This design was run with modified .lib files in place of the original ASAP7 PDK's. Gate delays, capacitances and power were changed (see the excerpt below), so these are not the results of the original ASAP7. The PDK's .lef, .gds and wire RC files are unchanged.

--- config.mk ---
export PLATFORM = asap7
export DESIGN_NAME = exc_ctrl
export DESIGN_NICKNAME = d
export VERILOG_FILES = /design/src/rtl/exc_ctrl.sv
export SDC_FILE = /design/constraint.sdc
export NUM_CORES = 1
export LEC_CHECK = 0
export ABC_AREA = 1
export BC_NLDM_LIB_FILES = /design/modified/asap7sc7p5t_AO_RVT_FF_nldm_211120.lib /design/modified/asap7sc7p5t_INVBUF_RVT_FF_nldm_220122.lib /design/modified/asap7sc7p5t_OA_RVT_FF_nldm_211120.lib /design/modified/asap7sc7p5t_SIMPLE_RVT_FF_nldm_211120.lib /design/modified/asap7sc7p5t_SEQ_RVT_FF_nldm_220123.lib
export CAP_MARGIN = 20
export CORE_MARGIN = 2
export CORE_UTILIZATION = 35
export CORNER = BC
export CTS_BUF_LIST = BUFx2_ASAP7_75t_R
export DETAILED_ROUTE_END_ITERATION = 10
export DONT_BUFFER_PORTS = 1
export GPL_TIMING_DRIVEN = 0
export MAX_ROUTING_LAYER = M5
export SLEW_MARGIN = 0
export SYNTH_ARGS = -nofsm -noshare
export SYNTH_HDL_FRONTEND = slang
export SYNTH_SLANG_ARGS = --single-unit
--- constraint.sdc ---
# times in ps, capacitances in fF
create_clock -name clk -period 335 [get_ports clk]
set_clock_uncertainty 5 [all_clocks]
set_input_delay 83.75 -clock clk [delete_from_list [all_inputs] [get_ports clk]]
set_output_delay 83.75 -clock clk [all_outputs]
set_load 10 [all_outputs]
--- src/rtl/exc_ctrl.sv ---
// Exception/interrupt sequencer between the M stage and CP0: merges exception info,
// flushes and redirects fetch on a taken event or eret. Optional counters: EXC_STATS_EN.
module exc_ctrl #(
  parameter logic [31:0] HANDLER_ADDR = 32'h0000_4180,
  parameter int          FLUSH_CYCLES = 2
)(
  input  logic        clk,
  input  logic        reset,
  input  logic        valid_m,
  input  logic [31:0] pc_m,
  input  logic        bd_m,
  input  logic [4:0]  exc_carried_m,
  input  logic [4:0]  exc_new_m,
  input  logic        eret_m,
  input  logic        cp0_interrupt,
  input  logic        cp0_exception,
  input  logic [31:0] cp0_epc,
  output logic [4:0]  cp0_exccode,
  output logic [31:0] cp0_pc,
  output logic        cp0_bd,
  output logic        cp0_eret,
  output logic        flush,
  output logic        pc_redirect,
  output logic [31:0] redirect_pc,
`ifdef EXC_STATS_EN
  output logic [15:0] int_count,
  output logic [15:0] exc_count,
`endif
  output logic        busy
);

  typedef enum logic {RUN, FLUSH} state_t;

  localparam logic [3:0] CNT_INIT = 4'(FLUSH_CYCLES - 1);

  state_t      state, state_nx;
  logic [3:0]  cnt, cnt_nx;
  logic        post_flush, post_flush_nx;
  logic [31:0] resume_pc, resume_pc_nx;

  logic        take, do_eret, redir;
  logic [31:0] target;

  // take is combinational through CP0 so the redirect happens in the event cycle
  assign take    = (state == RUN) && (cp0_interrupt || cp0_exception);
  assign do_eret = (state == RUN) && valid_m && eret_m && !take;
  assign redir   = take || do_eret;
  assign target  = take ? HANDLER_ADDR : cp0_epc;

  always_ff @(posedge clk or negedge reset) begin
    if (!reset) begin
      state      <= RUN;
      cnt        <= '0;
      post_flush <= 1'b0;
      resume_pc  <= HANDLER_ADDR;
    end else begin
      state      <= state_nx;
      cnt        <= cnt_nx;
      post_flush <= post_flush_nx;
      resume_pc  <= resume_pc_nx;
    end
  end

  always_comb begin
    state_nx      = state;
    cnt_nx        = cnt;
    post_flush_nx = post_flush;
    resume_pc_nx  = resume_pc;
    case (state)
      RUN: begin
        if (redir) begin
          resume_pc_nx  = target;
          post_flush_nx = 1'b1;
          if (FLUSH_CYCLES > 1) begin
            state_nx = FLUSH;
            cnt_nx   = CNT_INIT;
          end
        end else if (valid_m) begin
          post_flush_nx = 1'b0;
        end
      end
      FLUSH: begin
        cnt_nx = cnt - 4'd1;
        if (cnt == 4'd1) state_nx = RUN;
      end
      default: state_nx = RUN;
    endcase
  end

  // Every output is held at 0 while reset is low, including the pass-through paths
  always_comb begin
    cp0_exccode = '0;
    cp0_pc      = '0;
    cp0_bd      = 1'b0;
    cp0_eret    = 1'b0;
    flush       = 1'b0;
    pc_redirect = 1'b0;
    redirect_pc = '0;
    busy        = 1'b0;
    if (reset) begin
      if (state == RUN && valid_m)
        cp0_exccode = (exc_carried_m != 5'd0) ? exc_carried_m : exc_new_m;
      if (!valid_m && post_flush) begin
        cp0_pc = resume_pc;
        cp0_bd = 1'b0;
      end else begin
        cp0_pc = pc_m;
        cp0_bd = bd_m;
      end
      cp0_eret    = do_eret;
      flush       = redir || (state == FLUSH);
      pc_redirect = redir;
      redirect_pc = redir ? target : 32'd0;
      busy        = (state == FLUSH);
    end
  end

`ifdef EXC_STATS_EN
  always_ff @(posedge clk or negedge reset) begin
    if (!reset) begin
      int_count <= '0;
      exc_count <= '0;
    end else if (take) begin
      if (cp0_interrupt) begin
        if (int_count != 16'hFFFF) int_count <= int_count + 16'd1;
      end else begin
        if (exc_count != 16'hFFFF) exc_count <= exc_count + 16'd1;
      end
    end
  end
`endif

endmodule

--- asap7_excerpts/config.mk ---
# Excerpt of asap7/config.mk
# The design's config.mk overrides what is set with ?=.
export DONT_USE_CELLS          = *x1p*_ASAP7* *xp*_ASAP7*
export DONT_USE_CELLS          += SDF* ICG*
export IO_PLACER_H             ?= M4
export IO_PLACER_V             ?= M5
export PLACE_DENSITY ?= 0.60
export MIN_ROUTING_LAYER       ?= M2
export MIN_CLK_ROUTING_LAYER   ?= M4
export MAX_ROUTING_LAYER       ?= M7
--- asap7_excerpts/tech.lef ---
# Excerpt of asap7/lef/asap7_tech_1x_201209.lef
LAYER M1
  TYPE ROUTING ;
  DIRECTION VERTICAL ;
  PITCH 0.036 ;
  WIDTH 0.018 ;
END M1
LAYER M2
  TYPE ROUTING ;
  DIRECTION HORIZONTAL ;
  WIDTH 0.018 ;
  PITCH 0.045 0.036 ;
END M2
LAYER M3
  TYPE ROUTING ;
  DIRECTION VERTICAL ;
  PITCH 0.036 ;
  WIDTH 0.018 ;
END M3
LAYER M4
  TYPE ROUTING ;
  DIRECTION HORIZONTAL ;
  PITCH 0.048 ;
  WIDTH 0.024 ;
END M4
LAYER M5
  TYPE ROUTING ;
  DIRECTION VERTICAL ;
  PITCH 0.048 ;
  WIDTH 0.024 ;
END M5
LAYER M6
  TYPE ROUTING ;
  DIRECTION HORIZONTAL ;
  PITCH 0.064 ;
  WIDTH 0.032 ;
END M6
LAYER M7
  TYPE ROUTING ;
  DIRECTION VERTICAL ;
  PITCH 0.064 ;
  WIDTH 0.032 ;
  TYPE ROUTING ;
  DIRECTION VERTICAL ;
END M7
# Excerpt of asap7/lef/asap7sc7p5t_28_R_1x_220121a.lef
SITE asap7sc7p5t
  CLASS CORE ;
  SIZE 0.054 BY 0.270 ;
END asap7sc7p5t
--- asap7_excerpts/setRC.tcl ---
# Excerpt of asap7/setRC.tcl
# Resistance in kohm and capacitance in fF, per um of wire. Final timing uses extracted values instead.
set_layer_rc -layer M2 -resistance 4.62311E-02 -capacitance 1.84542E-01
set_layer_rc -layer M3 -resistance 3.63251E-02 -capacitance 1.53955E-01
set_layer_rc -layer M4 -resistance 2.03083E-02 -capacitance 1.89434E-01
set_layer_rc -layer M5 -resistance 1.93005E-02 -capacitance 1.71593E-01
set_layer_rc -layer M6 -resistance 1.18619E-02 -capacitance 1.76146E-01
set_layer_rc -layer M7 -resistance 1.25311E-02 -capacitance 1.47030E-01
set_wire_rc -signal -resistance 3.23151E-02 -capacitance 1.73323E-01
set_wire_rc -clock -resistance 5.13971E-02 -capacitance 1.44549E-01
--- asap7_excerpts/modified/cells.lib ---
/* Modified .lib (not the original ASAP7 values) */
/* An excerpt, not the whole library; the values are the modified ones that the flow read. It holds,
   for a selection of cell families, the type with the most instances after synthesis (run 1). It
   also covers part of the worst setup path after synthesis (run 1). Delay tables are given for some
   arcs of that path, cut to the rows and columns near its slews and loads. Where several tables fit
   an arc's edges, the slowest sets its delay; tables that set no delay on this path are left out.
   Further tables are examples, with their first few index points only. Units and nominal
   conditions, the same in each file, are given once. Other cells, attributes and tables are
   omitted. */
/* /design/modified/asap7sc7p5t_AO_RVT_FF_nldm_211120.lib (modified) */
library (asap7sc7p5t_AO_RVT_FF_nldm_211120) {
  delay_model : table_lookup;
  capacitive_load_unit (1,ff);
  leakage_power_unit : "1pW";
  time_unit : "1ps";
  voltage_unit : "1V";
  nom_voltage : 0.77;
  lu_table_template (delay_template_7x7_x1) {
    variable_1 : input_net_transition;
    variable_2 : total_output_net_capacitance;
  }
  power_lut_template (power_template_7x7_x1) {
    variable_1 : input_transition_time;
    variable_2 : total_output_net_capacitance;
  }
  cell (AOI21x1_ASAP7_75t_R) {
    area : 0.11664;
    leakage_power () {
      value : 93.7194;
    }
    pin (Y) {
      direction : output;
      function : "(!A1 * !B) + (!A2 * !B)";
      max_capacitance : 23.04;
      timing () {
        related_pin : "B";
        timing_sense : negative_unate;
        timing_type : combinational;
        when : "(A1 * !A2)";
        cell_rise (delay_template_7x7_x1) {
          index_1 ("40, 80, 160");
          index_2 ("0.36, 0.72");
          values ( \
            "18.6371, 21.0997", \
            "24.1704, 27.4018", \
            "32.2122, 36.4303" \
          );
        }
      }
      internal_power () {
        related_pin : "B";
        when : "(!A1 * !A2)";
        rise_power (power_template_7x7_x1) {
          index_1 ("5, 10");
          index_2 ("0.36, 0.72");
          values ( \
            "0.289072, 0.293328", \
            "0.284207, 0.286568" \
          );
        }
      }
    }
    pin (A1) {
      direction : input;
      capacitance : 1.31418;
    }
    pin (A2) {
      direction : input;
      capacitance : 1.15516;
    }
    pin (B) {
      direction : input;
      capacitance : 1.31612;
    }
  }
}
/* /design/modified/asap7sc7p5t_INVBUF_RVT_FF_nldm_220122.lib (modified) */
library (asap7sc7p5t_INVBUF_RVT_FF_nldm_211120) {
  lu_table_template (delay_template_7x7_x1) {
    variable_1 : input_net_transition;
    variable_2 : total_output_net_capacitance;
  }
  cell (BUFx2_ASAP7_75t_R) {
    area : 0.0729;
    leakage_power () {
      value : 101.765;
    }
    pin (Y) {
      direction : output;
      function : "A";
      max_capacitance : 92.16;
      timing () {
        related_pin : "A";
        timing_sense : positive_unate;
        timing_type : combinational;
        cell_rise (delay_template_7x7_x1) {
          index_1 ("5, 10, 20");
          index_2 ("5.76, 11.52");
          values ( \
            "25.021, 35.109", \
            "27.0211, 37.1073", \
            "30.5414, 40.6262" \
          );
        }
        cell_fall (delay_template_7x7_x1) {
          index_1 ("20, 40");
          index_2 ("11.52, 23.04");
          values ( \
            "40.3858, 57.8919", \
            "47.0206, 64.549" \
          );
        }
      }
    }
    pin (A) {
      direction : input;
      capacitance : 0.854022;
    }
  }
  cell (INVx1_ASAP7_75t_R) {
    area : 0.04374;
    leakage_power () {
      value : 28.7023;
    }
    pin (Y) {
      direction : output;
      function : "!A";
      max_capacitance : 46.08;
    }
    pin (A) {
      direction : input;
      capacitance : 0.888831;
    }
  }
  cell (INVx2_ASAP7_75t_R) {
    area : 0.05832;
    pin (Y) {
      direction : output;
      function : "!A";
      max_capacitance : 92.16;
      timing () {
        related_pin : "A";
        timing_sense : negative_unate;
        timing_type : combinational;
        cell_fall (delay_template_7x7_x1) {
          index_1 ("20, 40, 80");
          index_2 ("5.76, 11.52, 23.04");
          values ( \
            "13.585, 20.1699, 32.9881", \
            "17.6413, 25.9051, 39.2191", \
            "22.6459, 33.9419, 50.7207" \
          );
        }
      }
    }
    pin (A) {
      direction : input;
      capacitance : 1.71659;
    }
  }
}
/* /design/modified/asap7sc7p5t_OA_RVT_FF_nldm_211120.lib (modified) */
library (asap7sc7p5t_OA_RVT_FF_nldm_211120) {
  lu_table_template (delay_template_7x7_x1) {
    variable_1 : input_net_transition;
    variable_2 : total_output_net_capacitance;
  }
  cell (OA21x2_ASAP7_75t_R) {
    area : 0.10206;
    leakage_power () {
      value : 74.5876;
    }
    pin (Y) {
      direction : output;
      function : "(A1 * B) + (A2 * B)";
      max_capacitance : 92.16;
      timing () {
        related_pin : "B";
        timing_sense : positive_unate;
        timing_type : combinational;
        when : "(A1 * !A2)";
        cell_rise (delay_template_7x7_x1) {
          index_1 ("10, 20, 40, 80");
          index_2 ("5.76, 11.52, 23.04");
          values ( \
            "29.8431, 39.717, 58.7573", \
            "32.0662, 41.9397, 60.9637", \
            "35.6784, 45.6562, 64.7201", \
            "40.7878, 50.789, 69.9935" \
          );
        }
      }
    }
    pin (A1) {
      direction : input;
      capacitance : 0.655458;
    }
    pin (A2) {
      direction : input;
      capacitance : 0.687399;
    }
    pin (B) {
      direction : input;
      capacitance : 0.6745;
    }
  }
}
/* /design/modified/asap7sc7p5t_SIMPLE_RVT_FF_nldm_211120.lib (modified) */
library (asap7sc7p5t_SIMPLE_RVT_FF_nldm_250407) {
  lu_table_template (delay_template_7x7) {
    variable_1 : input_net_transition;
    variable_2 : total_output_net_capacitance;
  }
  power_lut_template (power_template_7x7) {
    variable_1 : input_transition_time;
    variable_2 : total_output_net_capacitance;
  }
  cell (AND2x2_ASAP7_75t_R) {
    area : 0.08748;
    cell_leakage_power : 50.2642;
    leakage_power () {
      value : 50.2642;
    }
    pin (Y) {
      direction : output;
      function : "(A * B)";
      max_capacitance : 92.16;
      timing () {
        related_pin : "A";
        timing_sense : positive_unate;
        timing_type : combinational;
        cell_rise (delay_template_7x7) {
          index_1 ("5, 10, 20");
          index_2 ("1.44, 2.88");
          values ( \
            "18.7645, 21.9776", \
            "20.017, 23.227", \
            "22.2523, 25.4793" \
          );
        }
      }
    }
    pin (A) {
      direction : input;
      capacitance : 0.718219;
    }
    pin (B) {
      direction : input;
      capacitance : 0.732804;
    }
  }
  cell (NAND2x1_ASAP7_75t_R) {
    area : 0.08748;
    cell_leakage_power : 75.2135;
    leakage_power () {
      value : 75.2135;
    }
    pin (Y) {
      direction : output;
      function : "(!A) + (!B)";
      max_capacitance : 46.08;
      timing () {
        related_pin : "A";
        timing_sense : negative_unate;
        timing_type : combinational;
        cell_rise (delay_template_7x7) {
          index_1 ("5, 10, 20");
          index_2 ("0.72, 1.44, 2.88");
          values ( \
            "10.0814, 12.6844, 17.7441", \
            "12.2122, 14.8307, 19.9248", \
            "15.9826, 19.0982, 24.3932" \
          );
        }
      }
    }
    pin (A) {
      direction : input;
      capacitance : 1.1653;
    }
    pin (B) {
      direction : input;
      capacitance : 1.16699;
    }
  }
  cell (NOR2x1_ASAP7_75t_R) {
    area : 0.08748;
    cell_leakage_power : 24.7714;
    leakage_power () {
      value : 24.7714;
    }
    pin (Y) {
      direction : output;
      function : "(!A * !B)";
      max_capacitance : 46.08;
      timing () {
        related_pin : "A";
        timing_sense : negative_unate;
        timing_type : combinational;
        cell_rise (delay_template_7x7) {
          index_1 ("5, 10, 20");
          index_2 ("0.72, 1.44, 2.88");
          values ( \
            "6.17799, 7.89804, 11.2622", \
            "7.28769, 9.06264, 12.4437", \
            "8.71734, 10.8336, 14.5904" \
          );
        }
      }
      internal_power () {
        related_pin : "B";
        rise_power (power_template_7x7) {
          index_1 ("5, 10");
          index_2 ("0.72, 1.44, 2.88");
          values ( \
            "0.576949, 0.590283, 0.601006", \
            "0.562125, 0.573182, 0.587754" \
          );
        }
      }
    }
    pin (A) {
      direction : input;
      capacitance : 1.15481;
    }
    pin (B) {
      direction : input;
      capacitance : 1.17044;
    }
  }
  cell (TIEHIx1_ASAP7_75t_R) {
    area : 0.04374;
    cell_leakage_power : 0.683228;
    leakage_power () {
      value : 0.683228;
    }
    pin (H) {
      direction : output;
      function : "1";
    }
  }
}
/* /design/modified/asap7sc7p5t_SEQ_RVT_FF_nldm_220123.lib (modified) */
library (asap7sc7p5t_SEQ_RVT_FF_nldm_220123) {
  lu_table_template (delay_template_7x7) {
    variable_1 : input_net_transition;
    variable_2 : total_output_net_capacitance;
  }
  power_lut_template (passive_power_template_7x1) {
    variable_1 : input_transition_time;
  }
  cell (DFFASRHQNx1_ASAP7_75t_R) {
    area : 0.37908;
    leakage_power () {
      value : 106.776;
    }
    pin (QN) {
      direction : output;
      function : "IQN";
      max_capacitance : 46.08;
      timing () {
        related_pin : "CLK";
        timing_sense : non_unate;
        timing_type : rising_edge;
        cell_rise (delay_template_7x7) {
          index_1 ("5, 10, 20");
          index_2 ("0.72, 1.44");
          values ( \
            "35.0967, 38.452", \
            "36.5361, 39.9009", \
            "39.1085, 42.4737" \
          );
        }
      }
    }
    pin (CLK) {
      direction : input;
      capacitance : 0.744665;
      internal_power () {
        when : "(!D * !RESETN * !SETN * !QN)";
        rise_power (passive_power_template_7x1) {
          index_1 ("5, 10, 20");
          values ( \
            "0.44154, 0.435151, 0.428963" \
          );
        }
      }
    }
    pin (D) {
      direction : input;
      capacitance : 0.922675;
    }
    pin (RESETN) {
      direction : input;
      capacitance : 1.18831;
    }
    pin (SETN) {
      direction : input;
      capacitance : 1.7234;
    }
    ff (IQN,IQNN) {
      clear : "!SETN";
      clocked_on : "CLK";
      next_state : "!D";
      preset : "!RESETN";
    }
  }
}
The following results are with the modified .lib, not the original.
# Cells and area after synthesis (run 1), for the excerpt's cell types

Cells by type:

| cell             | count | total area (um^2) |
|---|---|---|
| NOR2x1           | 123   | 10.760 |
| INVx1            | 70    | 3.062 |
| AND2x2           | 41    | 3.587 |
| DFFASRHQNx1      | 38    | 14.405 |
| AOI21x1          | 35    | 4.082 |
| OA21x2           | 29    | 2.960 |
| BUFx2            | 10    | 0.729 |
| NAND2x1          | 3     | 0.262 |
| INVx2            | 1     | 0.058 |
| TIEHIx1          | 1     | 0.044 |
| other types (17) | 49    | 6.488 |
| all cells        | 400   | 46.437 |

# Worst setup path after synthesis (run 1), arc by arc

No wires, ideal clock.

Path type: input to output
Input arrival: 83.8 ps

Arc by arc:

| cell    | arc  | edges      | input slew (ps) | fanout | output load (fF) | cell delay (ps) | arrival at the output (ps) |
|---|---|---|---|---|---|---|---|
| BUFx2   | A->Y | rise->rise | 0.0             | 6      | 7.73             | 26.5            | 110.2 |
| INVx2   | A->Y | rise->fall | 33.4            | 6      | 7.61             | 18.8            | 129.0 |
| BUFx2   | A->Y | fall->fall | 24.3            | 10     | 13.13            | 44.3            | 173.3 |
| AOI21x1 | B->Y | fall->rise | 45.9            | 1      | 0.67             | 21.7            | 195.0 |
| OA21x2  | B->Y | rise->rise | 25.4            | 1      | 10.00            | 40.3            | 235.3 |

Arrival time: 235.3 ps
Required time: 246.2 ps
Slack: 10.9 ps

The following results are with the modified .lib, not the original.
==> impl_metrics.yaml, run 1 <==
grt:
  grt_pass1_wl_um: 1920
  grt_pass1_vias: 3480
  track_usage_pct: 8.32
  grt.overflow.total: 0
  grt_max_degree: 36
yosys:
  synth_compound_area_share_pct: 18.7
  synth-xor-area-share_pct: 0
  synth_area_leader_cell: "DFFASRHQNx1"
  synth-seq-cells: 38
  syn-cell-area_sq_um: 46.4
  synth_area_leaders: "DFFASRHQNx1 31%, NOR2x1 23%, AOI21x1 8.8%"
  synth-simple-area-share_pct: 38.3
  yosysWarnings: 1
  synth-seq-area-share_pct: 31.0
  synth.top_cell.area_share_pct: 31.0
  ys_types: 27
  avgSynthCellArea_sq_um: 0.116
  synth_comb_area_leader: "simple AND/OR/NAND/NOR gates"
  synth-adder-area-share_pct: 0
  synthCells: 400
timing:
  setup_viol: 49
  fin_crit_ps: 358
  fmax_ghz: 2.79
  slew_headroom_pct: 33.3
  setup_slack_ps: -23.3
  fin_crit_sh_pct: 107
  worstMarginPinSlew_ps: 213
  holdWs_ps: 18.3
  rsz0062_at_grt: "true"
  maxSlewViolCount: 0
  hold_viol: 0
setup_path:
  arrival_ps: 270
  cp.required_ps: 246
  end_kind: "output port"
  cp_max_fo: 5
  start_kind: "register"
  path_class: "reg2out"
floorplanning:
  coreArea_sq_um: 130
  start_util_pct: 35.8
  die_w_um: 15.5
  die-height_um: 15.5
  num_io_pins: 155
  rows: 42
  die-area_sq_um: 241
outcome:
  violations: "setup timing"
  status: "complete, but fails checks"
pwr:
  p_comb_share_pct: 59.1
  p_clk_share_pct: 9.7
  switching_power_mw: 0.617
  power_density_nw_per_um2: 20500
  switching_share_pct: 52.9
  leakagePower_nw: 22.1
  p_int_mw: 0.549
  power_frac_seq_pct: 31.2
  peakVddDrop_mv: 3.90
hold_path:
  hp-class: "in2async"
finish:
  drive_gt1_share_pct: 33.9
  antenna_cells: 0
  area_growth_pct: 22.3
  nNetsFinal: 552
  mostFrequentLayoutCells: "106 x NOR2x1, 68 x INVx1, 38 x DFFASRHQNx1, 38 x TIEHIx1, 35 x AOI21x1"
  fill_cells: 703
  final_common_cell: "NOR2x1"
  layoutNonFillerInstCount: 556
clocking:
  htreeDepth: 2
  tritoncts: "built"
  cts_sinks: 38
  cts.clk_slew.worst_paths_ps: 48
  cts_buffers: 5
  clockRootBuffer: "BUFx2"
  insertion_delay_ps: 62
  cts_buffer_depth: 2
place:
  dp_hpwl_um: 1020
  post-place-ws_ps: -28.7
  dp_cells: 521
  portBuffers: 0
  routabilityCongestion: 0.601
detailed_routing:
  num_vias: 3412
  routed_wl_um: 1300
  final_antenna_net_count: 0
  post_drt_wl_per_cell_um: 2.34
  avgViaCountPerCell: 6.14
  first_iter_violations: 51
  first_pass_iters: 3
  drcViolationCount: 0
flow_run:
  max_cap_viol_count: 0
==> path summary, 6_finish.rpt <==
kind                             start  cells past startpoint              to  slack (ps)
max                              state                      8  redirect_pc[4]         -23
min                              reset                      1   resume_pc[14]          18
max reg2reg                      state                      9    resume_pc[2]          62
min reg2reg                     cnt[1]                      1          cnt[1]          43
max in group asynchronous        reset                      1   resume_pc[25]         219
min in group clk           cp0_epc[14]                      2   resume_pc[14]          20
==> power by group through the flow <==
stage | Clock, mW | Sequential [mW] | Combinational, mW
2_1_floorplan | 0 | 0.366 | 0.543
3_3_place_gp | 0 | 0.370 | 0.583
3_5_place_dp | 0 | 0.371 | 0.587
4_1_cts | 0.115 | 0.362 | 0.662
5_1_grt | 0.120 | 0.368 | 0.718
6_report | 0.113 | 0.363 | 0.689
==> metal layers <==
metal	part of all wire (%)	vias up	wire, um	GRT usage [%]
M1	-	1302	-	-
M2	34	1775	441	11.9
M3	45	232	588	12.4
M4	9.8	103	127	3.06
M5	11	0	141	4.13
M6	0	0	0	-
M7	0	-	0	-
==> registers in the layout (all words and copies together) (netlist names) <==
| name | count |
|---|---|
| cnt | 4 |
| post_flush | 1 |
| resume_pc | 32 |
| state | 1 |
==> per-stage QoR <==
stage                     util (%)  total power, mW  instance area [sq um]  TNS, ps
final                         43.7             1.17                   56.8     -600
after global routing          43.7             1.21                   56.8    -1134
after CTS                     42.5             1.14                   55.2     -720
after detailed placement      38.9            0.958                   50.5     -697
after global placement        38.9            0.953                   50.5     -580
after floorplan                  -            0.909                   48.1        0
==> logic make-up (layout without fill, tap and decap cells) <==
family	Yosys count	in the layout
buf+inv	94	128
compound gates	79	79
other cells	1	38
flops	38	38
simple gates	188	189
==> critical path, cell delays in order (launching register included) <==
cell and delay, ps:
DFFASRHQNx1 61, INVx5 11, NOR3x2 13, BUFx12f 22
INVx8 6, NOR2x2 12, NAND2x2 24, BUFx6f 29
NOR2x2 21
==> cell usage after synthesis (all sizes together) <==
cell and instances:
NOR2 126, INV 74, AND2 45, DFFASRHQN 38, AOI21 35, OA21 29
BUF 20, OAI21 11, NOR3 10, NAND2 4, AO21 3, AND3 2
AND4 1, OA211 1, TIEHI 1
==> layout make-up <==
cell class	count	area, sq um	share of cell area [%]
Clock inverter	3	0.233	0.411
Sequential cell	38	14.4	25.4
Tap cell	84	2.45	4.31
Buffer	19	2.48	4.36
Multi-Input combinational cell	268	28.9	50.8
Inverter	74	3.56	6.26
Clock buffer	5	0.365	0.642
Tie cell	38	1.66	2.93
Timing Repair Buffer	27	2.77	4.88
==> timing repair <==
action,4_1_cts,5_1_grt
pin swaps,26,19
gates cloned,2,5
endpoints found under the setup margin,71,63
hold endpoints to repair,35,0
resized for setup,62,23
hold buffers,2,0
setup buffers,12,7
Power figures use the tool's default switching activity.
==> run 2: changes to the inputs <==
Settings changed: ABC_AREA 1 to not set.
The following results are with the modified .lib, not the original.
==> impl_metrics.yaml, run 2 <==
outcome:
  status: "complete, but fails checks"
  violations: "setup timing"
finish:
  antenna_cells: 0
  area_growth_pct: 30.0
  mostFrequentLayoutCells: "54 x AND2x4, 40 x OA21x2, 38 x DFFASRHQNx1, 38 x TIEHIx1, 31 x NAND2x1"
  nNetsFinal: 452
  drive_gt1_share_pct: 54.9
  multiInputGateArea_sq_um: 27.1
  top_register: "resume_pc"
  largest_register_ffs: 32
  final_common_cell: "AND2x4"
  regArea_sq_um: 14.4
  finalInstanceArea_sq_um: 52.5
  fill_cells: 571
  top_regs: "resume_pc (32), cnt (4)"
yosys:
  synthFlopType: "DFFASRHQNx1"
  synth.top_cell.area_share_pct: 35.7
  ys_types: 26
  synth-seq-cells: 38
  yosysWarnings: 1
  synth-seq-area-share_pct: 35.7
  syn-cell-area_sq_um: 40.4
  synth_area_leaders: "DFFASRHQNx1 36%, AND2x2 14%, OA21x2 10%"
  synthCells: 310
  avgSynthCellArea_sq_um: 0.130
  synth_common_cells: "66 x AND2x2, 40 x OA21x2, 38 x DFFASRHQNx1, 38 x NOR2x1, 31 x NAND2x1"
  synth_area_leader_cell: "DFFASRHQNx1"
  synthMostInstantiatedCell: "AND2x2"
  async_flop_share_pct: 100
clocking:
  cts.clk_slew.worst_paths_ps: 41
  clockRootBuffer: "BUFx2"
  tritoncts: "built"
  cts_buffer_depth: 2
  cts_buffers: 5
  cts_sinks: 38
  htreeDepth: 2
  insertion_delay_ps: 59
timing:
  rsz0062_at_grt: "true"
  fin_crit_ps: 353
  fin_crit_sh_pct: 106
  setup_slack_ps: -18.5
  hold_viol: 0
  slew_headroom_pct: 72.9
  worstMarginPinSlew_ps: 86.7
  maxSlewViolCount: 0
  fmax_ghz: 2.83
  setup_viol: 53
place:
  routabilityCongestion: 0.610
  portBuffers: 0
  dp_hpwl_um: 965
  place_area_sq_um: 44.3
grt:
  grt_pass1_wl_um: 1750
  grt_max_degree: 32
  grt_pass1_vias: 3034
  grt.overflow.total: 0
  track_usage_pct: 8.57
setup_path:
  worst_path_largest_cell_delay_ps: 55
  timing.rr.start: "state"
  cp.buffers_inverters: 2
  crit_family: "simple AND/OR/NAND/NOR gates"
  arrival_ps: 265
  path_class: "reg2out"
  critPathLaunch: "state"
  cp.required_ps: 246
  end_kind: "output port"
  worstPathCellList: "BUFx3, AND5x2, BUFx6f, AND3x4"
  cp_slowest_cell: "DFFASRHQNx1"
  start_kind: "register"
  cp_max_fo: 10
detailed_routing:
  drcViolationCount: 0
  post_drt_wl_per_cell_um: 2.78
  first_pass_iters: 2
  num_vias: 3110
  final_antenna_net_count: 0
  dr_wl_m3_um: 530
  routed-wl-m4_um: 151
  first_iter_violations: 58
  drt-m2-wl_um: 422
  routed_wl_um: 1250
  avgViaCountPerCell: 6.94
hold_path:
  hp-class: "in2async"
floorplanning:
  num_io_pins: 155
  coreArea_sq_um: 112
  start_util_pct: 36.1
  die-height_um: 14.7
  die-area_sq_um: 217
  rows: 39
  die_w_um: 14.7
pwr:
  peakVddDrop_mv: 7.08
  leakagePower_nw: 25.1
  total_power_mw: 1.30
  power_density_nw_per_um2: 24700
flow_run:
  max_cap_viol_count: 0
-- run 2: changes by cell type in the layout (fill, tap and decap cells not counted), sizes merged, moves of 4 or more --
cell,previous run,this run
AND2,45,66
AND3,2,9
AO21,3,7
AOI21,35,0
BUF,51,47
INV,77,14
NAND2,4,31
NOR2,127,38
NOR3,10,0
OA21,29,40
OA211,1,29
OAI21,11,2
-- run 2: what timing repair did --
item	CTS	global route
endpoints found under the setup margin	68	71
pin swaps	12	14
hold buffers	1	0
endpoints found under the hold margin	12	0
resized for setup	59	43
setup buffers	3	6
cloned	5	2
-- run 2: final cells by class --
type                       instances  share of cell area (%)
inverter                          13                    1.08
tie                               38                    3.16
buffer                            25                    6.30
multi-input combinational        233                    51.7
tap                               78                    4.33
sequential                        38                    27.4
clock buffer                       5                   0.694
clock inverter                     1                   0.111
timing repair buffer              17                    5.22
-- run 2: through the flow --
step	setup slack (ps)	hold WS [ps]	utilization, %	setup TNS (ps)	instances
finish	-18.5	3.96	46.9	-572	448
global route	-26.4	0.294	46.9	-1131	448
CTS	-23.3	0.256	44.0	-763	440
detailed placement	6.30	51.3	39.5	0	425
global placement	6.83	50.0	39.5	0	425
floorplan	12.5	48.1	-	0	347
-- run 2: worst register-to-register path: stages (launching register included) --
cell and delay (ps):
DFFASRHQNx1 56, BUFx3 30, BUFx6f 20, NAND3x2 23, BUFx3 41, NAND2x1 13, OA211x2 35
-- run 2: final timing paths --
kind / to / slack [ps] / depth (start not counted)
hold / removal: post_flush / 4 / 0
max in group asynchronous: cnt[1] / 272 / 1
min in group clk: resume_pc[0] / 27 / 1
hold reg to reg: post_flush / 51 / 2
setup / recovery: redirect_pc[16] / -18 / 4
setup reg to reg: resume_pc[29] / 109 / 6
-- run 2: power breakdown --
part / leakage [nW] / total, mW / switching [mW] / internal, mW
logic: 22.4 / 0.751 / 0.401 / 0.350
clock network: 0.283 / 0.0963 / 0.0723 / 0.0239
registers: 2.34 / 0.451 / 0.0877 / 0.363
-- run 2: logic make-up after synthesis --
kind of cell,synth area share [%]
other cells,0.108
flops,35.7
buf+inv,7.47
simple gates,34.1
compound gates,22.6
-- run 2: layer usage --
metal / track usage [%] / vias to the layer above / share of wire (%)
M6: - / 0 / 0
M7: - / - / 0
M5: 4.32 / 0 / 11
M1: - / 1107 / -
M3: 12.1 / 239 / 43
M4: 3.32 / 102 / 12
M2: 12.9 / 1662 / 34
==> run 3: changes to the inputs <==
Settings changed: SKIP_LAST_GASP set to 1.
The following results are with the modified .lib, not the original.
==> impl_metrics.yaml, run 3 (same netlist as run 2, synthesis figures left out) <==
outcome:
  status: "complete, but fails checks"
  violations: "setup timing"
finish:
  drive_gt1_share_pct: 55.0
  area_growth_pct: 30.4
  top_register: "resume_pc"
  antenna_cells: 0
  mostFrequentLayoutCells: "54 x AND2x4, 40 x OA21x2, 38 x DFFASRHQNx1, 38 x TIEHIx1, 31 x NAND2x1"
  layoutNonFillerInstCount: 451
  top_regs: "resume_pc (32), cnt (4)"
  largest_register_ffs: 32
  final_common_cell: "AND2x4"
  fill_cells: 581
  nNetsFinal: 455
  postLayoutCoreUtil_pct: 47.0
  finalInstanceArea_sq_um: 52.7
grt:
  grt_pass1_vias: 3055
  track_usage_pct: 8.76
  grt.overflow.total: 0
  grt_pass1_wl_um: 1780
  grt_max_degree: 17
timing:
  fmax_ghz: 2.83
  fin_crit_ps: 353
  setup_viol: 53
  tns_ps: -571
  holdWs_ps: 22.6
  rsz0062_at_grt: "true"
  maxSlewViolCount: 0
  worstMarginPinSlew_ps: 106
  setup_slack_ps: -18.2
  slew_headroom_pct: 66.9
  hold_viol: 0
  fin_crit_sh_pct: 105
pwr:
  peakVddDrop_mv: 7.08
  leakagePower_nw: 25.2
  power_density_nw_per_um2: 24700
  total_power_mw: 1.30
floorplanning:
  start_util_pct: 36.1
  die-height_um: 14.7
  coreArea_sq_um: 112
  die-area_sq_um: 217
  num_io_pins: 155
  rows: 39
  die_w_um: 14.7
setup_path:
  critPathLaunch: "state"
  cp_max_fo: 10
  cp_num_cells: 4
  cp.buffers_inverters: 2
  worstPathCellList: "BUFx3, AND5x2, BUFx6f, AND3x4"
  end_kind: "output port"
  crit_family: "simple AND/OR/NAND/NOR gates"
  path_class: "reg2out"
  start_kind: "register"
  arrival_ps: 264
  timing.rr.start: "state"
  cp.required_ps: 246
  cp_slowest_cell: "DFFASRHQNx1"
  reg2reg_depth: 6
  worst_path_largest_cell_delay_ps: 55
place:
  routabilityCongestion: 0.610
  dp_hpwl_um: 965
  post-place-ws_ps: 6.30
  portBuffers: 0
  place_area_sq_um: 44.3
  dp_cells: 425
clocking:
  cts_sinks: 38
  insertion_delay_ps: 59
  htreeDepth: 2
  cts_buffers: 5
  cts_buffer_depth: 2
  clockRootBuffer: "BUFx2"
  cts.clk_slew.worst_paths_ps: 42
  tritoncts: "built"
hold_path:
  hp-class: "in2async"
detailed_routing:
  drcViolationCount: 0
  first_pass_iters: 2
  first_iter_violations: 60
  routed_wl_um: 1280
  routed-wl-m4_um: 158
  drt-m2-wl_um: 432
  avgViaCountPerCell: 6.94
  post_drt_wl_per_cell_um: 2.84
  final_antenna_net_count: 0
  num_vias: 3131
  dr_wl_m3_um: 548
flow_run:
  max_cap_viol_count: 0
[run 3: cell count changes in the layout (fill, tap and decap cells not counted), sizes merged]
cell  delta
BUF      +3
[run 3: final timing paths]
path                            slack (ps)               to
max in group asynchronous              263    resume_pc[27]
worst max-delay path                   -18  redirect_pc[16]
worst min-delay path                    23     resume_pc[7]
min in group clk                        27     resume_pc[0]
worst max register to register         107           cnt[1]
worst min register to register          51       post_flush
[run 3: what timing repair did]
action                                  in CTS  in global routing
endpoints found under the setup margin      68                 71
gates cloned                                 5                  2
hold buffers                                 4                  0
pin swaps                                   10                 13
gates resized for setup                     55                 46
setup buffers                                3                  6
endpoints found under the hold margin       12                  0
[run 3: where the power goes]
part / internal, mW / switching [mW] / total (mW) / leakage, nW
combinational: 0.350 / 0.404 / 0.755 / 22.6
sequential: 0.363 / 0.0870 / 0.450 / 2.34
clock: 0.0239 / 0.0727 / 0.0966 / 0.283
total: 0.738 / 0.564 / 1.30 / 25.2
[run 3: per-layer routing]
metal  GRT usage, %  vias to the layer above  part of all wire [%]
M5             4.32                        0                    11
M2             13.1                     1660                    34
M7                -                        -                     0
M1                -                     1113                     -
M4             3.47                      102                    12
M3             12.5                      256                    43
M6                -                        0                     0
[run 3: final cells by class]
cell class,count,area [sq um],area share [%]
Multi-Input combinational cell,233,27.1,51.4
Sequential cell,38,14.4,27.3
Buffer,25,3.31,6.28
Timing Repair Buffer,20,2.96,5.62
Tap cell,78,2.27,4.32
Tie cell,38,1.66,3.16
Inverter,13,0.569,1.08
Clock buffer,5,0.365,0.692
Clock inverter,1,0.0583,0.111
[run 3: worst register-to-register path, stage delays in order, from the launching register on]
cell and delay [ps]:
DFFASRHQNx1 56, BUFx3 29, BUFx6f 22, BUFx3 20, BUFx3 18, NAND2x1 28
AO221x1 37
